<file path="src/rtl/cache_pkg.sv">
// Shared types and constants for the cache-fill path between the
// I/D caches and the single-ported main memory.
package cache_pkg;

   localparam int ADDR_W = 16;
   localparam int IDX_W  = 3;
   localparam int CNT_W  = 4;

   localparam logic [CNT_W-1:0]  WORDS      = 4'd8;
   localparam logic [ADDR_W-1:0] BLOCK_MASK = 16'hFFF0;

   typedef enum logic [1:0] {
      IDLE,
      WRITE,
      FILL,
      DONE
   } state_t;

endpackage

</file>
<file path="src/rtl/fill_counter.sv">
// Issue/return word counters for one block fill.
// Both saturate at WORDS and are cleared on a new grant.
module fill_counter
   import cache_pkg::*;
(
   input  logic             clk,
   input  logic             rst,
   input  logic             clr,
   input  logic             iss_inc,
   input  logic             ret_inc,
   output logic             issuing,
   output logic [IDX_W-1:0] iss_word,
   output logic [IDX_W-1:0] ret_word,
   output logic             ret_last
);

   logic [CNT_W-1:0] iss;
   logic [CNT_W-1:0] ret;

   always_ff @(posedge clk) begin
      if (rst || clr) begin
         iss <= '0;
         ret <= '0;
      end else begin
         if (iss_inc && issuing)
            iss <= iss + CNT_W'(1);
         if (ret_inc && (ret != WORDS))
            ret <= ret + CNT_W'(1);
      end
   end

   assign issuing  = (iss < WORDS);
   assign iss_word = iss[IDX_W-1:0];
   assign ret_word = ret[IDX_W-1:0];
   assign ret_last = (ret == (WORDS - CNT_W'(1)));

endmodule

</file>
<file path="src/rtl/mem_fill_arbiter.sv">
// Main-memory owner: arbitrates I-miss, D-miss and D write-through,
// runs 8-word pipelined block fills and steers returns to the owner.
module mem_fill_arbiter
   import cache_pkg::*;
(
   input  logic              clk,
   input  logic              rst,
   input  logic              ic_miss,
   input  logic [ADDR_W-1:0] ic_miss_addr,
   input  logic              dc_miss,
   input  logic [ADDR_W-1:0] dc_miss_addr,
   input  logic              dc_wr_req,
   input  logic [ADDR_W-1:0] dc_wr_addr,
   input  logic [15:0]       dc_wr_data,
   output logic              mem_en,
   output logic              mem_wr,
   output logic [ADDR_W-1:0] mem_addr,
   output logic [15:0]       mem_wdata,
   input  logic              mem_data_valid,
   input  logic [15:0]       mem_rdata,
   output logic [15:0]       fill_data,
   output logic              ic_fill_we,
   output logic [IDX_W-1:0]  ic_fill_word,
   output logic              ic_fill_done,
   output logic              dc_fill_we,
   output logic [IDX_W-1:0]  dc_fill_word,
   output logic              dc_fill_done,
   output logic              dc_wr_done,
   output logic              busy
);

   state_t            state;
   state_t            state_n;
   logic              own_d;
   logic [ADDR_W-1:0] base;

   logic              grant_fill;
   logic              grant_d;
   logic [ADDR_W-1:0] grant_addr;

   logic              iss_inc;
   logic              ret_inc;
   logic              issuing;
   logic [IDX_W-1:0]  iss_word;
   logic [IDX_W-1:0]  ret_word;
   logic              ret_last;

   fill_counter u_cnt (
      .clk      (clk),
      .rst      (rst),
      .clr      (grant_fill),
      .iss_inc  (iss_inc),
      .ret_inc  (ret_inc),
      .issuing  (issuing),
      .iss_word (iss_word),
      .ret_word (ret_word),
      .ret_last (ret_last)
   );

   always_ff @(posedge clk) begin
      if (rst) begin
         state <= IDLE;
         own_d <= 1'b0;
         base  <= '0;
      end else begin
         state <= state_n;
         if (grant_fill) begin
            own_d <= grant_d;
            base  <= grant_addr & BLOCK_MASK;
         end
      end
   end

   always_comb begin
      state_n      = state;
      grant_fill   = 1'b0;
      grant_d      = 1'b0;
      grant_addr   = ic_miss_addr;
      iss_inc      = 1'b0;
      ret_inc      = 1'b0;
      mem_en       = 1'b0;
      mem_wr       = 1'b0;
      mem_addr     = '0;
      mem_wdata    = '0;
      fill_data    = '0;
      ic_fill_we   = 1'b0;
      ic_fill_word = '0;
      ic_fill_done = 1'b0;
      dc_fill_we   = 1'b0;
      dc_fill_word = '0;
      dc_fill_done = 1'b0;
      dc_wr_done   = 1'b0;
      unique case (state)
         IDLE: begin
            // D-miss beats the store so a write-allocate fill lands first
            if (dc_miss) begin
               state_n    = FILL;
               grant_fill = 1'b1;
               grant_d    = 1'b1;
               grant_addr = dc_miss_addr;
            end else if (dc_wr_req) begin
               state_n = WRITE;
            end else if (ic_miss) begin
               state_n    = FILL;
               grant_fill = 1'b1;
            end
         end
         WRITE: begin
            mem_en     = 1'b1;
            mem_wr     = 1'b1;
            mem_addr   = dc_wr_addr;
            mem_wdata  = dc_wr_data;
            dc_wr_done = 1'b1;
            state_n    = IDLE;
         end
         FILL: begin
            fill_data = mem_rdata;
            if (issuing) begin
               mem_en   = 1'b1;
               iss_inc  = 1'b1;
               mem_addr = base + {{(ADDR_W-IDX_W-1){1'b0}}, iss_word, 1'b0};
            end
            if (mem_data_valid) begin
               ret_inc = 1'b1;
               if (own_d) begin
                  dc_fill_we   = 1'b1;
                  dc_fill_word = ret_word;
               end else begin
                  ic_fill_we   = 1'b1;
                  ic_fill_word = ret_word;
               end
               if (ret_last)
                  state_n = DONE;
            end
         end
         DONE: begin
            dc_fill_done = own_d;
            ic_fill_done = ~own_d;
            state_n      = IDLE;
         end
      endcase
   end

   assign busy = (state != IDLE);

endmodule

</file>
<file path="config.mk">
export PLATFORM = ihp-sg13g2
export DESIGN_NAME = mem_fill_arbiter
export DESIGN_NICKNAME = d
export VERILOG_FILES = /design/src/rtl/cache_pkg.sv /design/src/rtl/fill_counter.sv /design/src/rtl/mem_fill_arbiter.sv
export SDC_FILE = /design/constraint.sdc
export NUM_CORES = 1
export LEC_CHECK = 0
export BUFFER_PORTS_ARGS = -buffer_cell sg13g2_buf_2
export CAP_MARGIN = 20
export CORE_MARGIN = 18
export CORE_UTILIZATION = 42
export CTS_CLUSTER_DIAMETER = 150
export DETAILED_ROUTE_END_ITERATION = 8
export PLACE_DENSITY = 0.8
export SLEW_MARGIN = 20
export SYNTH_ARGS = -nofsm -noshare
export SYNTH_HDL_FRONTEND = slang
export SYNTH_SLANG_ARGS = --single-unit
</file>
<file path="constraint.sdc">
create_clock -name clk -period 1 [get_ports clk]
set_input_delay 0.1 -clock clk [delete_from_list [all_inputs] [get_ports clk]]
set_output_delay 0.1 -clock clk [all_outputs]
set_load 0.01 [all_outputs]
</file>
---- After elaboration in Yosys (flattened, before gate mapping) ----
Cells that the tools add are included.
operators by class
  add/sub/neg operators ................... 3
  $lt $le $gt $ge ......................... 1
  equality and inequality tests ........... 8
  muxes and demuxes ....................... 38
  bitwise logic cells ..................... 1
  reduce and logical (&&, ||, !) cells .... 7
operators by type and width
  cell                 number
  $mux 16              5
  $pmux 16 s2          1
  $mux 1               19
  $mux 3               6
  $add 16x4->16        1
  $mux 2               5
  $add 4x1->4 const B  2
  $ne 4x4->1 const B   2
  $pmux 2 s3           1
  $eq 2x2->1 const B   2
  $eq 4x3->1 const B   1
  $lt 4x4->1 const B   1
  $ne 2x2->1 const B   2
  $reduce_and 3->1     1
  $eq 2x1->1 const B   1
  $logic_and 1x1->1    2
  $logic_not 2->1      1
  $pmux 1 s2           1
  $reduce_bool 2->1    1
  $reduce_or 2->1      1
  $logic_or 1x1->1     1
  $not 1->1            1
storage, ports and cells
  bits in registers ....................... 23
  bits of input ports ..................... 86
  output and inout port bits .............. 62

---- Depth between registers and ports, before layout ----
Gate-level depths: netlist (run 1).
  word-level depth ........................ 5
  gate-level depth with buffers ........... 7
  depth with buffers taken out ............ 5

---- Modules after synthesis ----
A second synthesis (run 1) with hierarchy kept.
unflattened totals
  cell total of the unflattened synthesis .. 247
  area, all modules ....................... 3,461.8 um^2
by module, submodules not included
  module            times used  cells each  area each (um^2)  seq. area each (um^2)
  mem_fill_arbiter  1           203         2,725.2           734.8
  fill_counter      1           44          736.6             391.9

---- Least setup slack after synthesis (run 1) ----
Ideal clock, no wire load.
  kind .................................... flip-flop to output port
  from .................................... reg state[1]
  to ...................................... out mem_addr[2]
  arrival time ............................ 0.779 ns
  data required time ...................... 0.900 ns
  slack ................................... 0.121 ns
  stages on the path, launching flop included .. 7
  path through ............................ dfrbpq_1 nor2b_2 and2_1 buf_8 buf_16 a22oi_1 inv_1
between the ends
  cells in the longest elaborated chain, start to end .. 2
ends and longest elaborated chain
  element                                          RTL line                text
  from (decl)                                      mem_fill_arbiter.sv:32  state_t state;
  from (signal assigned)                           mem_fill_arbiter.sv:66  state <= state_n;
  $eq 2x2->1 / $eq 2x1->1 (equally long branches)  mem_fill_arbiter.sv:93  unique case (state)
  $pmux 16 s2 (*)                                  mem_fill_arbiter.sv:93
  to (decl)                                        mem_fill_arbiter.sv:17  output logic [ADDR_W-1:0] mem_addr,
Mark *: on every way between the ends. The rest lies on a longest branch, timed or not.

---- Worst setup path after layout (run 1) ----
  from .................................... reg state[1]
  to ...................................... out ic_fill_word[2]
between the ends
  cells in the longest elaborated chain, start to end .. 2
ends and longest elaborated chain
  element     RTL line                text
  $eq 2x2->1  mem_fill_arbiter.sv:93
  $mux 3      mem_fill_arbiter.sv:93
  to (decl)   mem_fill_arbiter.sv:23  output logic [IDX_W-1:0] ic_fill_word,
No other way between the ends.

==> results of run 1 <==
power by group through the flow:
stage / sequential (mW) / combinational, mW / clock [mW]
2_1_floorplan: 1.35 / 0.266 / 0
3_3_place_gp: 1.36 / 0.438 / 0
3_5_place_dp: 1.36 / 0.448 / 0
4_1_cts: 1.34 / 0.484 / 0.387
5_1_grt: 1.35 / 0.611 / 0.430
6_report: 1.34 / 0.561 / 0.389
sequential cells by signal (all words and copies together) (netlist names):
name,cells
base,12
own_d,1
state,2
u_cnt.iss,4
u_cnt.ret,4
routing by layer:
layer,up-vias,routed length (um)
Metal1,1053,-
Metal4,0,254
Metal3,28,3930
Metal2,847,5060
Metal5,-,0
stage by stage:
step	hold slack [ps]	power [mW]	instance area, sq um
global placement	293	1.80	4350
CTS	109	2.21	4580
global route	118	2.39	4820
floorplan	159	1.62	3130
detailed placement	305	1.81	4350
finish	110	2.29	4820
layout make-up:
cell class / instances / share of cell area (%)
Timing Repair Buffer: 177 / 37.5
Multi-Input combinational cell: 150 / 31.8
Sequential cell: 23 / 23.4
Tie cell: 23 / 3.46
Inverter: 19 / 2.18
Clock buffer: 5 / 1.50
Clock inverter: 1 / 0.113
critical path, cell delays in order (launching register included):
cell and delay, ps:
dfrbpq_2 200, buf_2 100, nand3b_1 100, buf_4 110
nor2_2 80, and2_1 110, buf_2 90
cell usage after synthesis, types with 2 or more instances:
master	count
a21oi_1	5
a22oi_1	16
and2_1	40
and3_1	2
buf_1	2
buf_2	7
buf_8	4
dfrbpq_1	23
inv_1	19
mux2_1	12
nand2_1	2
nand2b_1	2
nand3_1	3
nand4_1	3
nor2_1	37
nor3_1	13
or2_1	2
xnor2_1	2
xor2_1	4
logic make-up after synthesis:
family | Yosys count
compound gates | 23
xor+xnor | 6
buf+inv | 34
flops | 23
mux | 12
other cells | 1
simple gates | 109
repair_timing:
action | CTS | global route
gates resized for setup | 21 | 23
setup buffers | 9 | 9
pin swaps | 16 | 19
setup endpoints to repair | 60 | 78
cloned | 0 | 0
hold endpoints to repair | 0 | 0
layout by cell type, fill, tap and decap left out, drive strengths merged, types with 6 or more instances in the layout:
| cell | synthesis | routed |
|---|---|---|
| dfrbpq | 23 | 23 |
| nor2 | 38 | 38 |
| tiehi | 1 | 23 |
| and2 | 40 | 40 |
| mux2 | 12 | 12 |
| inv | 19 | 20 |
| nor3 | 13 | 13 |
| a22oi | 16 | 16 |
| buf | 15 | 182 |
| a21oi | 6 | 6 |
path summary, 6_finish.rpt:
path,startpoint,to,slack [ps],cells after the start
worst max register to register,state[1]$_SDFFE_PP0P_,base[15]$_SDFFE_PP0P_,-20,8
worst max-delay path,state[1]$_SDFFE_PP0P_,ic_fill_word[2],-70,6
worst min-delay path,dc_wr_req,state[0]$_SDFFE_PP0P_,110,3
worst min register to register,base[13]$_SDFFE_PP0P_,base[13]$_SDFFE_PP0P_,320,2
==> metrics.md, run 1 <==
| Metric | Value |
|---|---|
| Die ar. | ~14000 sq um |
| First-pass iteration count of the detailed router | 4 |
| GR Overflow Total | 0 |
| DRC Markers | 0 |
| Data required time at the worst endpoint | about 900 ps |
| Clock skew | 3.21 ps |
| Seq cells post-synth | 23 |
| Layout Nets | about 490 |
| Via-to-Cell Ratio | 4.84 |
| Ant diodes | 0 |
| P_sw | around 470 uW |
| Post-detail-place hpwl | ~7.3 mm |
| Compound-cell area share of the yosys netlist | a little over 8% |
| Worst skew pair latency | roughly 190 ps |
| Cell count after placement | approximately 380 |
| Cell variety after synth | 29 |
| Top post-synthesis cells by area | dfrbpq_1 38%, and2_1 12%, nor2_1 9.1% |
| I/O Buffers | 139 |
| Largest family of logic cells by synthesized area | simple AND/OR/NAND/NOR gates |
| Post-synthesis sequential area ratio | a little under two fifths |
| Slew @ Worst Pin | 144 ps |
| Layout Cells excl Fill | between 300 and 400 |
| Area Overhead vs Synth | 62.6% |
| Drt wl/cell | ~23 um |
| Hold_buf cts | 0 |
| Logic gate share of total power | roughly 25% |
| Mux share of post-synthesis cell area | under 10% |
| Crit path kind | reg2out |
| Simple-Gate Fraction of Synth Area | a little under a third |
| Core ar. | 6630 sq um |
| Post-synth top area share | between 30% and 40% |
| Leading area contributor after synthesis | dfrbpq_1 |
| DR vias | around 1.9k |
| Largest net degree at the start of global routing | 9 |
| FF+latch area | about 1100 sq um |
| Startpoint types | register |
| Metal3 Resource Use GR | between 10 and 15% |
| Xor and xnor area share after synthesis | approximately 2.9% |
| Final period util | 107% |
| DRT Wirelength | around 9.2 mm |
| Final Max Slew Viols | 0 |
| Setup_tns | -1690 ps |
| Clock Tree Buf Depth | 2 |
| H-tree Lvls | 2 |
| Final number of setup-violating endpoints | between 40 and 50 |
| TritonCTS Buffers | 5 |
| Gr busiest metal | Metal2 |
| Post-route ant nets | 0 |
| CP Data Arrival Time | 970 ps |
| Power share of the clock group | between 15 and 20% |
| Final core utilization | around 73% |
| Status | finished, violations left |
| Fmax | ~0.93 GHz |
| Worst slack at placement | -70.8 ps |
| Io pins | 148 |
| Failing checks | negative setup slack |
| Pint | about 1.8 mW |
| CP Capture Type | primary output |
| Starting Density | approximately 45% |
| Pwr dens | ~480 nW/um^2 |
| Max-fanout violation count | 0 |
| Metal4 GRT Util | 0% |
| Crit path time final | 1070 ps |
| CTS tree | built |
| Post-Syn Area per Cell | 14.3 sq um |
| Grt Metal2 use | 21.5% |
| Share of cells above drive strength 1 | 46.5% |
| Synth warn | 1 |
| Maximum VDD drop | about 0.0066 V |
| Synth Flop Type | dfrbpq_1 |
| Switching Share | about 21% |
| Leakage power | approximately 150 nW |
| Max_cap viols | 0 |
| RSZ-0062 raised after global routing | true |
| RePlAce Congestion | 0.522 |
| Seq pwr share | 58.6% |
| Die height | 120 um |
| Final hold vios | 0 |
| Initial antenna violation count | 0 |
| Clk slew on worst S/H paths | roughly 40 ps |
| 1st-iter DRT viols | between 80 and 90 |
| Vias in the first global route | 1856 |
| Rows | 21 |
| Max_slew headroom | between 90% and 100% |
| Worst-path maximum fanout | 4 |
| Gr usage total | 8.13% |
| Die W | 120 um |
| Post-Synthesis Cells | 208 |
| Worst Setup Slack, final | -73.4 ps |
| Root Buffer | buf_4 |
| Fill cell count | ~340 |
| Multi-input gate area | about 1500 sq um |
| Num Clock Sinks | 23 |
| Syn Std Cell Area | 2970 sq um |
| First-pass GRT wire length | roughly 13 mm |
| Worst hold path type | in2reg |
| Well Taps | 0 |
Power figures use the tool's default switching activity.
==> run 2, diff against run 1 <==
Settings changed: CORE_UTILIZATION 42 to 45, PLACE_DENSITY 0.8 to 0.81, SYNTH_HIERARCHICAL set to 1.
==> run 2 against run 1 <==
The run still ends with negative setup slack unresolved. Flip-flop and latch count unchanged. Worst hold slack got worse by 55 ps. Sequential share of layout area decreased by 2.6 points. Non-clock buffer count increased by 9. Largest power group unchanged. Critical endpoint is now mem_addr[12].
==> metrics.md, run 2 <==
| Metric | Value |
|---|---|
| Pwr dens | 444 nW/um^2 (-6.6%) |
| HP Start | rst |
| Top Family by Delay on Critical Path | buffers and inverters |
| Worst-path maximum fanout | 8 (+4) |
| Synth Flop Type | dfrbpq_1 |
| Hold EP | base[6]$_SDFFE_PP0P_ |
| Count leader, synth | and2_1 |
| GR Overflow Total | 0 (unchanged) |
| Top reg by flops | base |
| Rows | 22 (+4.8%) |
| TritonCTS Buffers | 5 (unchanged) |
| Cell variety after synth | 34 (+17%) |
| Metal2 WL | 5.46 mm (+7.9%) |
| CP Data Arrival Time | 1000 ps (+30 ps) |
| Status | finished, violations left |
| Fmax | 0.907 GHz (-2.7%) |
| Fill cell count | 332 (-2.1%) |
| Via-to-Cell Ratio | 5.11 (+5.6%) |
| Grt Metal2 use | 22.1% (+0.61 points) |
| Leading area contributor after synthesis | dfrbpq_1 |
| Maximum VDD drop | 0.00454 V (-31%) |
| Final Max Slew Viols | 0 (unchanged) |
| Post-synth top area share | 32.5% (-5.4 points) |
| Critical Path, Cell by Cell | nor2b_2, nand2_2, buf_8, buf_16, o21ai_1, buf_2 |
| Metal4 GRT Util | 0.182% (+0.18 points) |
| Number of flip-flops in the largest register | 12 (unchanged) |
| R2R Path End | u_cnt/iss[2]$_SDFFE_PP0P_ |
| Post-Synthesis Cells | 247 (+19%) |
| Max_slew headroom | 90.2% (-4.1 points) |
| RSZ-0062 raised after global routing | true |
| Cell count after placement | 415 (+11%) |
| Layout Cells excl Fill | 438 (+10%) |
| Worst Setup Slack, final | -103 ps (-29.3 ps) |
| Initial antenna violation count | 0 (unchanged) |
| Area Overhead vs Synth | 56.7% |
| Die ar. | 15300 sq um (+6.2%) |
| Worst skew pair latency | 190 ps (about the same) |
| Synth warn | 4 (+3) |
| H-tree Lvls | 2 (unchanged) |
| Worst R2R Start | state[1]$_SDFFE_PP0P_ |
| Critical path buffers and inverters | 3 (unchanged) |
| Clock skew | 2.64 ps (-0.570 ps) |
| Seq cells post-synth | 23 (unchanged) |
| Metal3 Resource Use GR | 13.9% (+1.8 points) |
| 1st-iter DRT viols | 76 (-9.5%) |
| DRT Wirelength | 10.4 mm (+13%) |
| CP Capture Type | primary output |
| CTS tree | built |
| Share of cells above drive strength 1 | 45.7% (-0.82 points) |
| FF+latch area | 1130 sq um (unchanged) |
| Hold Path Depth | 2 (-1) |
| Worst reg2reg path depth | 8 (unchanged) |
| Most frequent cells in the layout | 145 x buf_2, 41 x and2_1, 26 x buf_1 |
| Root Buffer | buf_4 |
| Synth top cells by count | 42 x and2_1, 23 x dfrbpq_1, 21 x inv_1 |
| Failing checks | negative setup slack |
| Slowest cell on crit path | dfrbpq_2 |
| Largest stage delay on the critical path | 190 ps (about the same) |
| Final period util | 110% (+2.9 points) |
| Die W | 124 um (+3.1%) |
| Ant diodes | 0 (unchanged) |
| Largest net degree at the start of global routing | 9 (unchanged) |
| Clk slew on worst S/H paths | 40 ps (about the same) |
| Placed inst area | 4920 sq um (+13%) |
| Worst hold path type | in2reg |
| Post-Syn Area per Cell | 14.0 sq um (-1.7%) |
| Slew @ Worst Pin | 246 ps (+102 ps) |
| Post-detail-place hpwl | 8.58 mm (+18%) |
| Vias in the first global route | 2210 (+19%) |
| Startpoint types | register |
| Biggest regs | base: 12 flops, u_cnt/iss: 4 flops, u_cnt/ret: 4 flops |
| Well Taps | 0 (unchanged) |
| First-pass GRT wire length | 15.2 mm (+19%) |
| Crit path time final | 1100 ps (+29.3 ps) |
| Final instance area | 5420 sq um (+12%) |
| Die height | 124 um (+3.1%) |
| Commonest non-fill, non-tap cell in the layout | buf_2 |
| Clock Tree Buf Depth | 2 (unchanged) |
| Gr busiest metal | Metal2 |
| I/O Buffers | 139 (unchanged) |
| Core ar. | 7260 sq um (+9.6%) |
| Multi-input gate area | 2000 sq um (+30%) |
| Data required time at the worst endpoint | 900 ps (about the same) |
| Layout Nets | 523 (+7.8%) |
| Drt wl/cell | 23.8 um (+2.5%) |
| Syn Std Cell Area | 3460 sq um (+17%) |
| Gr usage total | 8.79% (+0.66 points) |
| Top post-synthesis cells by area | dfrbpq_1 33%, and2_1 11%, nor4_2 7.5% |
| Final Total Pwr | 2.41 mW (+5.0%) |
| RePlAce Congestion | 0.625 (+20%) |
| Post-synthesis sequential area ratio | 32.5% (-5.4 points) |
| Reg2reg setup slack | -80 ps (-60 ps) |
| Io pins | 148 (unchanged) |
| Post-route ant nets | 0 (unchanged) |
| Leakage power | 161 nW (+7.5%) |
| First-pass iteration count of the detailed router | 4 (unchanged) |
| Metal4 routed WL | 210 um (-17%) |
| Crit path kind | reg2out |
| Final number of setup-violating endpoints | 49 (+20%) |
| Final hold vios | 0 (unchanged) |
| Metal3 wire len | 4.75 mm (+21%) |
| DR vias | 2240 (+16%) |
| Max_cap viols | 0 (unchanged) |
| DRC Markers | 0 (unchanged) |
| Starting Density | 47.7% (+2.9 points) |
| Max-fanout violation count | 0 (unchanged) |
| Num Clock Sinks | 23 (unchanged) |
[run 2: final cells by class]
class / count / share of cell area, %
Clock inverter: 1 / 0.100
Inverter: 22 / 2.41
Sequential cell: 23 / 20.8
Clock buffer: 7 / 1.61
Tie cell: 23 / 3.08
Multi-Input combinational cell: 176 / 36.8
Timing Repair Buffer: 186 / 35.2
[run 2: through the flow]
stage	setup TNS, ps	hold slack [ps]	setup WS (ps)	utilization [%]
CTS	-2900	44.2	-93.5	71.9
floorplan	-80.9	158	-76.6	-
finish	-2500	55.0	-103	74.7
global placement	0	251	27.3	67.7
global route	-6470	46.0	-162	74.7
detailed placement	-76.5	252	-37.6	67.7
[run 2: cells by family (layout without fill, tap and decap cells)]
group / after synthesis / count (layout) / synth area share, %
compound gates: 22 / 22 / 5.92
xor+xnor: 5 / 5 / 2.10
buf+inv: 46 / 216 / 11.5
flops: 23 / 23 / 32.5
mux: 12 / 12 / 6.29
other cells: 2 / 23 / 0.419
simple gates: 137 / 137 / 41.2
[run 2: worst max path at each step]
stage	slack, ps	end	start	cells after the start
2_1_floorplan	-80	u_cnt/iss[2]$_SDFFE_PP0P_	state[1]$_SDFFE_PP0P_	7
3_3_place_gp	30	base[4]$_SDFFE_PP0P_	state[0]$_SDFFE_PP0P_	4
3_5_place_dp	-40	base[4]$_SDFFE_PP0P_	state[0]$_SDFFE_PP0P_	4
4_1_cts	-90	ic_fill_word[1]	state[1]$_SDFFE_PP0P_	5
5_1_grt	-160	mem_addr[12]	state[1]$_SDFFE_PP0P_	6
6_report	-100	mem_addr[12]	state[1]$_SDFFE_PP0P_	6
[run 2: report_power, final]
| part | total [mW] | internal (mW) | switching, mW |
|---|---|---|---|
| Clock | 0.410 | 0.210 | 0.201 |
| Combinational | 0.665 | 0.371 | 0.295 |
| Sequential | 1.33 | 1.31 | 0.0228 |
| Total | 2.41 | 1.89 | 0.518 |
[run 2: per-layer routing]
metal	vias up	share of wire (%)
Metal5	-	0
Metal4	0	2.0
Metal3	35	46
Metal2	1003	52
Metal1	1202	-
[run 2: timing repair]
item | in CTS | in global routing
setup buffers | 8 | 8
hold buffers | 0 | 0
pin swaps | 5 | 9
setup endpoints to repair | 67 | 79
gates resized for setup | 25 | 19
==> run 3, diff against run 2 <==
Settings changed: BUFFER_PORTS_ARGS -buffer_cell sg13g2_buf_2 to unset, CORE_UTILIZATION 45 to 55, DONT_BUFFER_PORTS set to 1, PLACE_DENSITY 0.81 to 0.7.
==> run 3 against run 2 <==
The run still ends with negative setup slack unresolved. Cell area is 17% lower. Die area is 13% lower. Largest cell class unchanged. Flip-flop and latch count stayed put. Sequential power hardly changed. Register-to-register slack better by 20 ps. Fmax is 2.1% higher. Combinational power is 17% lower. Worst hold slack worse by 34 ps. Via count is 22% lower. First-iteration DRC count is 28% lower. Critical endpoint is now mem_addr[10]. Clock power is 4.9% higher. Final cell count is 32% lower.
==> metrics.md, run 3 (synthesis results as in run 2) <==
| Metric | Value |
|---|---|
| Hold WS | 21.2 ps (-33.7 ps) |
| Hold Path Depth | 2 (unchanged) |
| Top reg by flops | base |
| H-tree Lvls | 2 (unchanged) |
| Crit path time final | 1080 ps (-22.2 ps) |
| Layout Cells excl Fill | 299 (-32%) |
| Gr usage total | 8.62% (-0.18 points) |
| Reg2reg setup slack | -60 ps (+20 ps) |
| Clock Tree Buf Depth | 2 (unchanged) |
| Maximum VDD drop | 0.00778 V (+72%) |
| Final number of setup-violating endpoints | 51 (+4.1%) |
| Rows | 20 (-9.1%) |
| Final Max Slew Viols | 0 (unchanged) |
| Final hold vios | 0 (unchanged) |
| Area Overhead vs Synth | 30.1% |
| Core ar. | 5950 sq um (-18%) |
| Share of cells above drive strength 1 | 37.8% (-7.9 points) |
| Initial antenna violation count | 0 (unchanged) |
| Pwr dens | 514 nW/um^2 (+16%) |
| First-pass GRT wire length | 12.7 mm (-16%) |
| Worst skew pair latency | 190 ps (about the same) |
| Starting Density | 58.2% (+11 points) |
| Commonest non-fill, non-tap cell in the layout | and2_2 |
| Final Total Pwr | 2.31 mW (-4.0%) |
| Well Taps | 0 (unchanged) |
| Post-route ant nets | 0 (unchanged) |
| I/O Buffers | 0 (-100%) |
| RSZ-0062 raised after global routing | true |
| Failing checks | negative setup slack |
| First-pass iteration count of the detailed router | 4 (unchanged) |
| Worst hold path type | in2reg |
| Cell count after placement | 269 (-35%) |
| 1st-iter DRT viols | 55 (-28%) |
| CTS tree | built |
| Die W | 115 um (-6.8%) |
| Worst R2R Start | state[1]$_SDFFE_PP0P_ |
| CP Data Arrival Time | 980 ps (-20 ps) |
| Num Clock Sinks | 23 (unchanged) |
| Clk slew on worst S/H paths | 50 ps (about the same) |
| Io pins | 148 (unchanged) |
| Layout Nets | 384 (-27%) |
| Biggest regs | base: 12 flops, u_cnt/iss: 4 flops, u_cnt/ret: 4 flops |
| TritonCTS Buffers | 5 (unchanged) |
| Via-to-Cell Ratio | 5.87 (+15%) |
| Crit path kind | reg2out |
| Largest net degree at the start of global routing | 41 (+32) |
| R2R Path End | u_cnt/iss[1]$_SDFFE_PP0P_ |
| Max_cap viols | 0 (unchanged) |
| Most frequent cells in the layout | 36 x and2_2, 23 x tiehi, 22 x nor4_2 |
| Slew @ Worst Pin | 245 ps (-0.710 ps) |
| DRT Wirelength | 9.27 mm (-11%) |
| Vias in the first global route | 1831 (-17%) |
| Data required time at the worst endpoint | 900 ps (about the same) |
| Placed inst area | 3590 sq um (-27%) |
| Worst Setup Slack, final | -80.5 ps (+22.2 ps) |
| Ant diodes | 0 (unchanged) |
| Worst-path maximum fanout | 6 (-2) |
| Root Buffer | buf_4 |
| Hold EP | own_d$_SDFFE_PP0P_ |
| Fmax | 0.926 GHz (+2.1%) |
| Startpoint types | register |
| Max_slew headroom | 90.2% (about the same) |
| Drt wl/cell | 31.0 um (+30%) |
| RePlAce Congestion | 0.629 (+0.62%) |
| DR vias | 1755 (-22%) |
| Post-detail-place hpwl | 6.70 mm (-22%) |
| Die height | 115 um (-6.8%) |
| Final period util | 108% (-2.2 points) |
| Number of flip-flops in the largest register | 12 (unchanged) |
| GR Overflow Total | 0 (unchanged) |
| Final instance area | 4510 sq um (-17%) |
| CP Launch Point | state[1]$_SDFFE_PP0P_ |
| DRC Markers | 0 (unchanged) |
| Leakage power | 133 nW (-17%) |
| HP Start | dc_miss |
| Die ar. | 13300 sq um (-13%) |
| CP Capture Type | primary output |
| Status | finished, violations left |
| Max-fanout violation count | 0 (unchanged) |
| Worst reg2reg path depth | 8 (unchanged) |
| Clock skew | 1.76 ps (-0.883 ps) |
==> run 3: cell count changes in the layout (fill, tap and decap cells not counted), moves of 2 or more <==
cell    before  now
buf_1       26   13
nor4_1       9    4
and2_1      41    6
nor4_2      17   22
buf_8       12   20
buf_16       2    4
and2_2       1   36
buf_2      145    7
==> run 3: metrics by stage <==
stage / util, % / setup TNS (ps) / worst slack (ps)
after CTS: 67.9 / -1420 / -88.8
after detailed placement: 60.3 / -224 / -29.3
after global routing: 75.7 / -6040 / -151
final: 75.7 / -1920 / -80.5
after global placement: 60.3 / -34.6 / -8.29
after floorplan: - / -80.9 / -76.6
==> run 3: final cells by class <==
type                            count  area (sq um)
Multi-Input combinational cell    176          2110
Fill cell                         242          1450
Sequential cell                    23          1130
Timing Repair Buffer               47           871
Tie cell                           23           167
Inverter                           22           131
Clock buffer                        7          87.1
Clock inverter                      1          5.44
==> run 3: worst max path at each step <==
stage,to,depth (start not counted)
floorplan,u_cnt/iss[2]$_SDFFE_PP0P_,7
global placement,mem_addr[4],5
detailed placement,mem_addr[4],5
CTS,mem_addr[10],5
global route,mem_addr[6],6
finish,mem_addr[10],5
==> run 3: layer usage <==
layer | wire length (um) | vias up | track usage (%)
Metal3 | 4730 | 17 | 15.3
Metal1 | - | 914 | -
Metal2 | 4470 | 824 | 19.6
Metal5 | 0 | - | 0
Metal4 | 66 | 0 | 0
==> run 3: power by group <==
part,internal (mW),total (mW),switching (mW)
clock network,0.210,0.430,0.219
registers,1.31,1.33,0.0226
logic,0.302,0.551,0.249
==> run 3: repair_timing <==
action,CTS,global route
setup buffers,13,6
endpoints found under the setup margin,56,71
pin swaps,18,32
endpoints found under the hold margin,14,0
hold buffers,1,0
gates resized for setup,50,58
==> run 3: critical path, cell delays in order, from the launching register on <==
cell	delay (ps)
dfrbpq_2	200
nor2b_2	140
nand2_2	90
buf_8	100
buf_8	80
o21ai_1	180
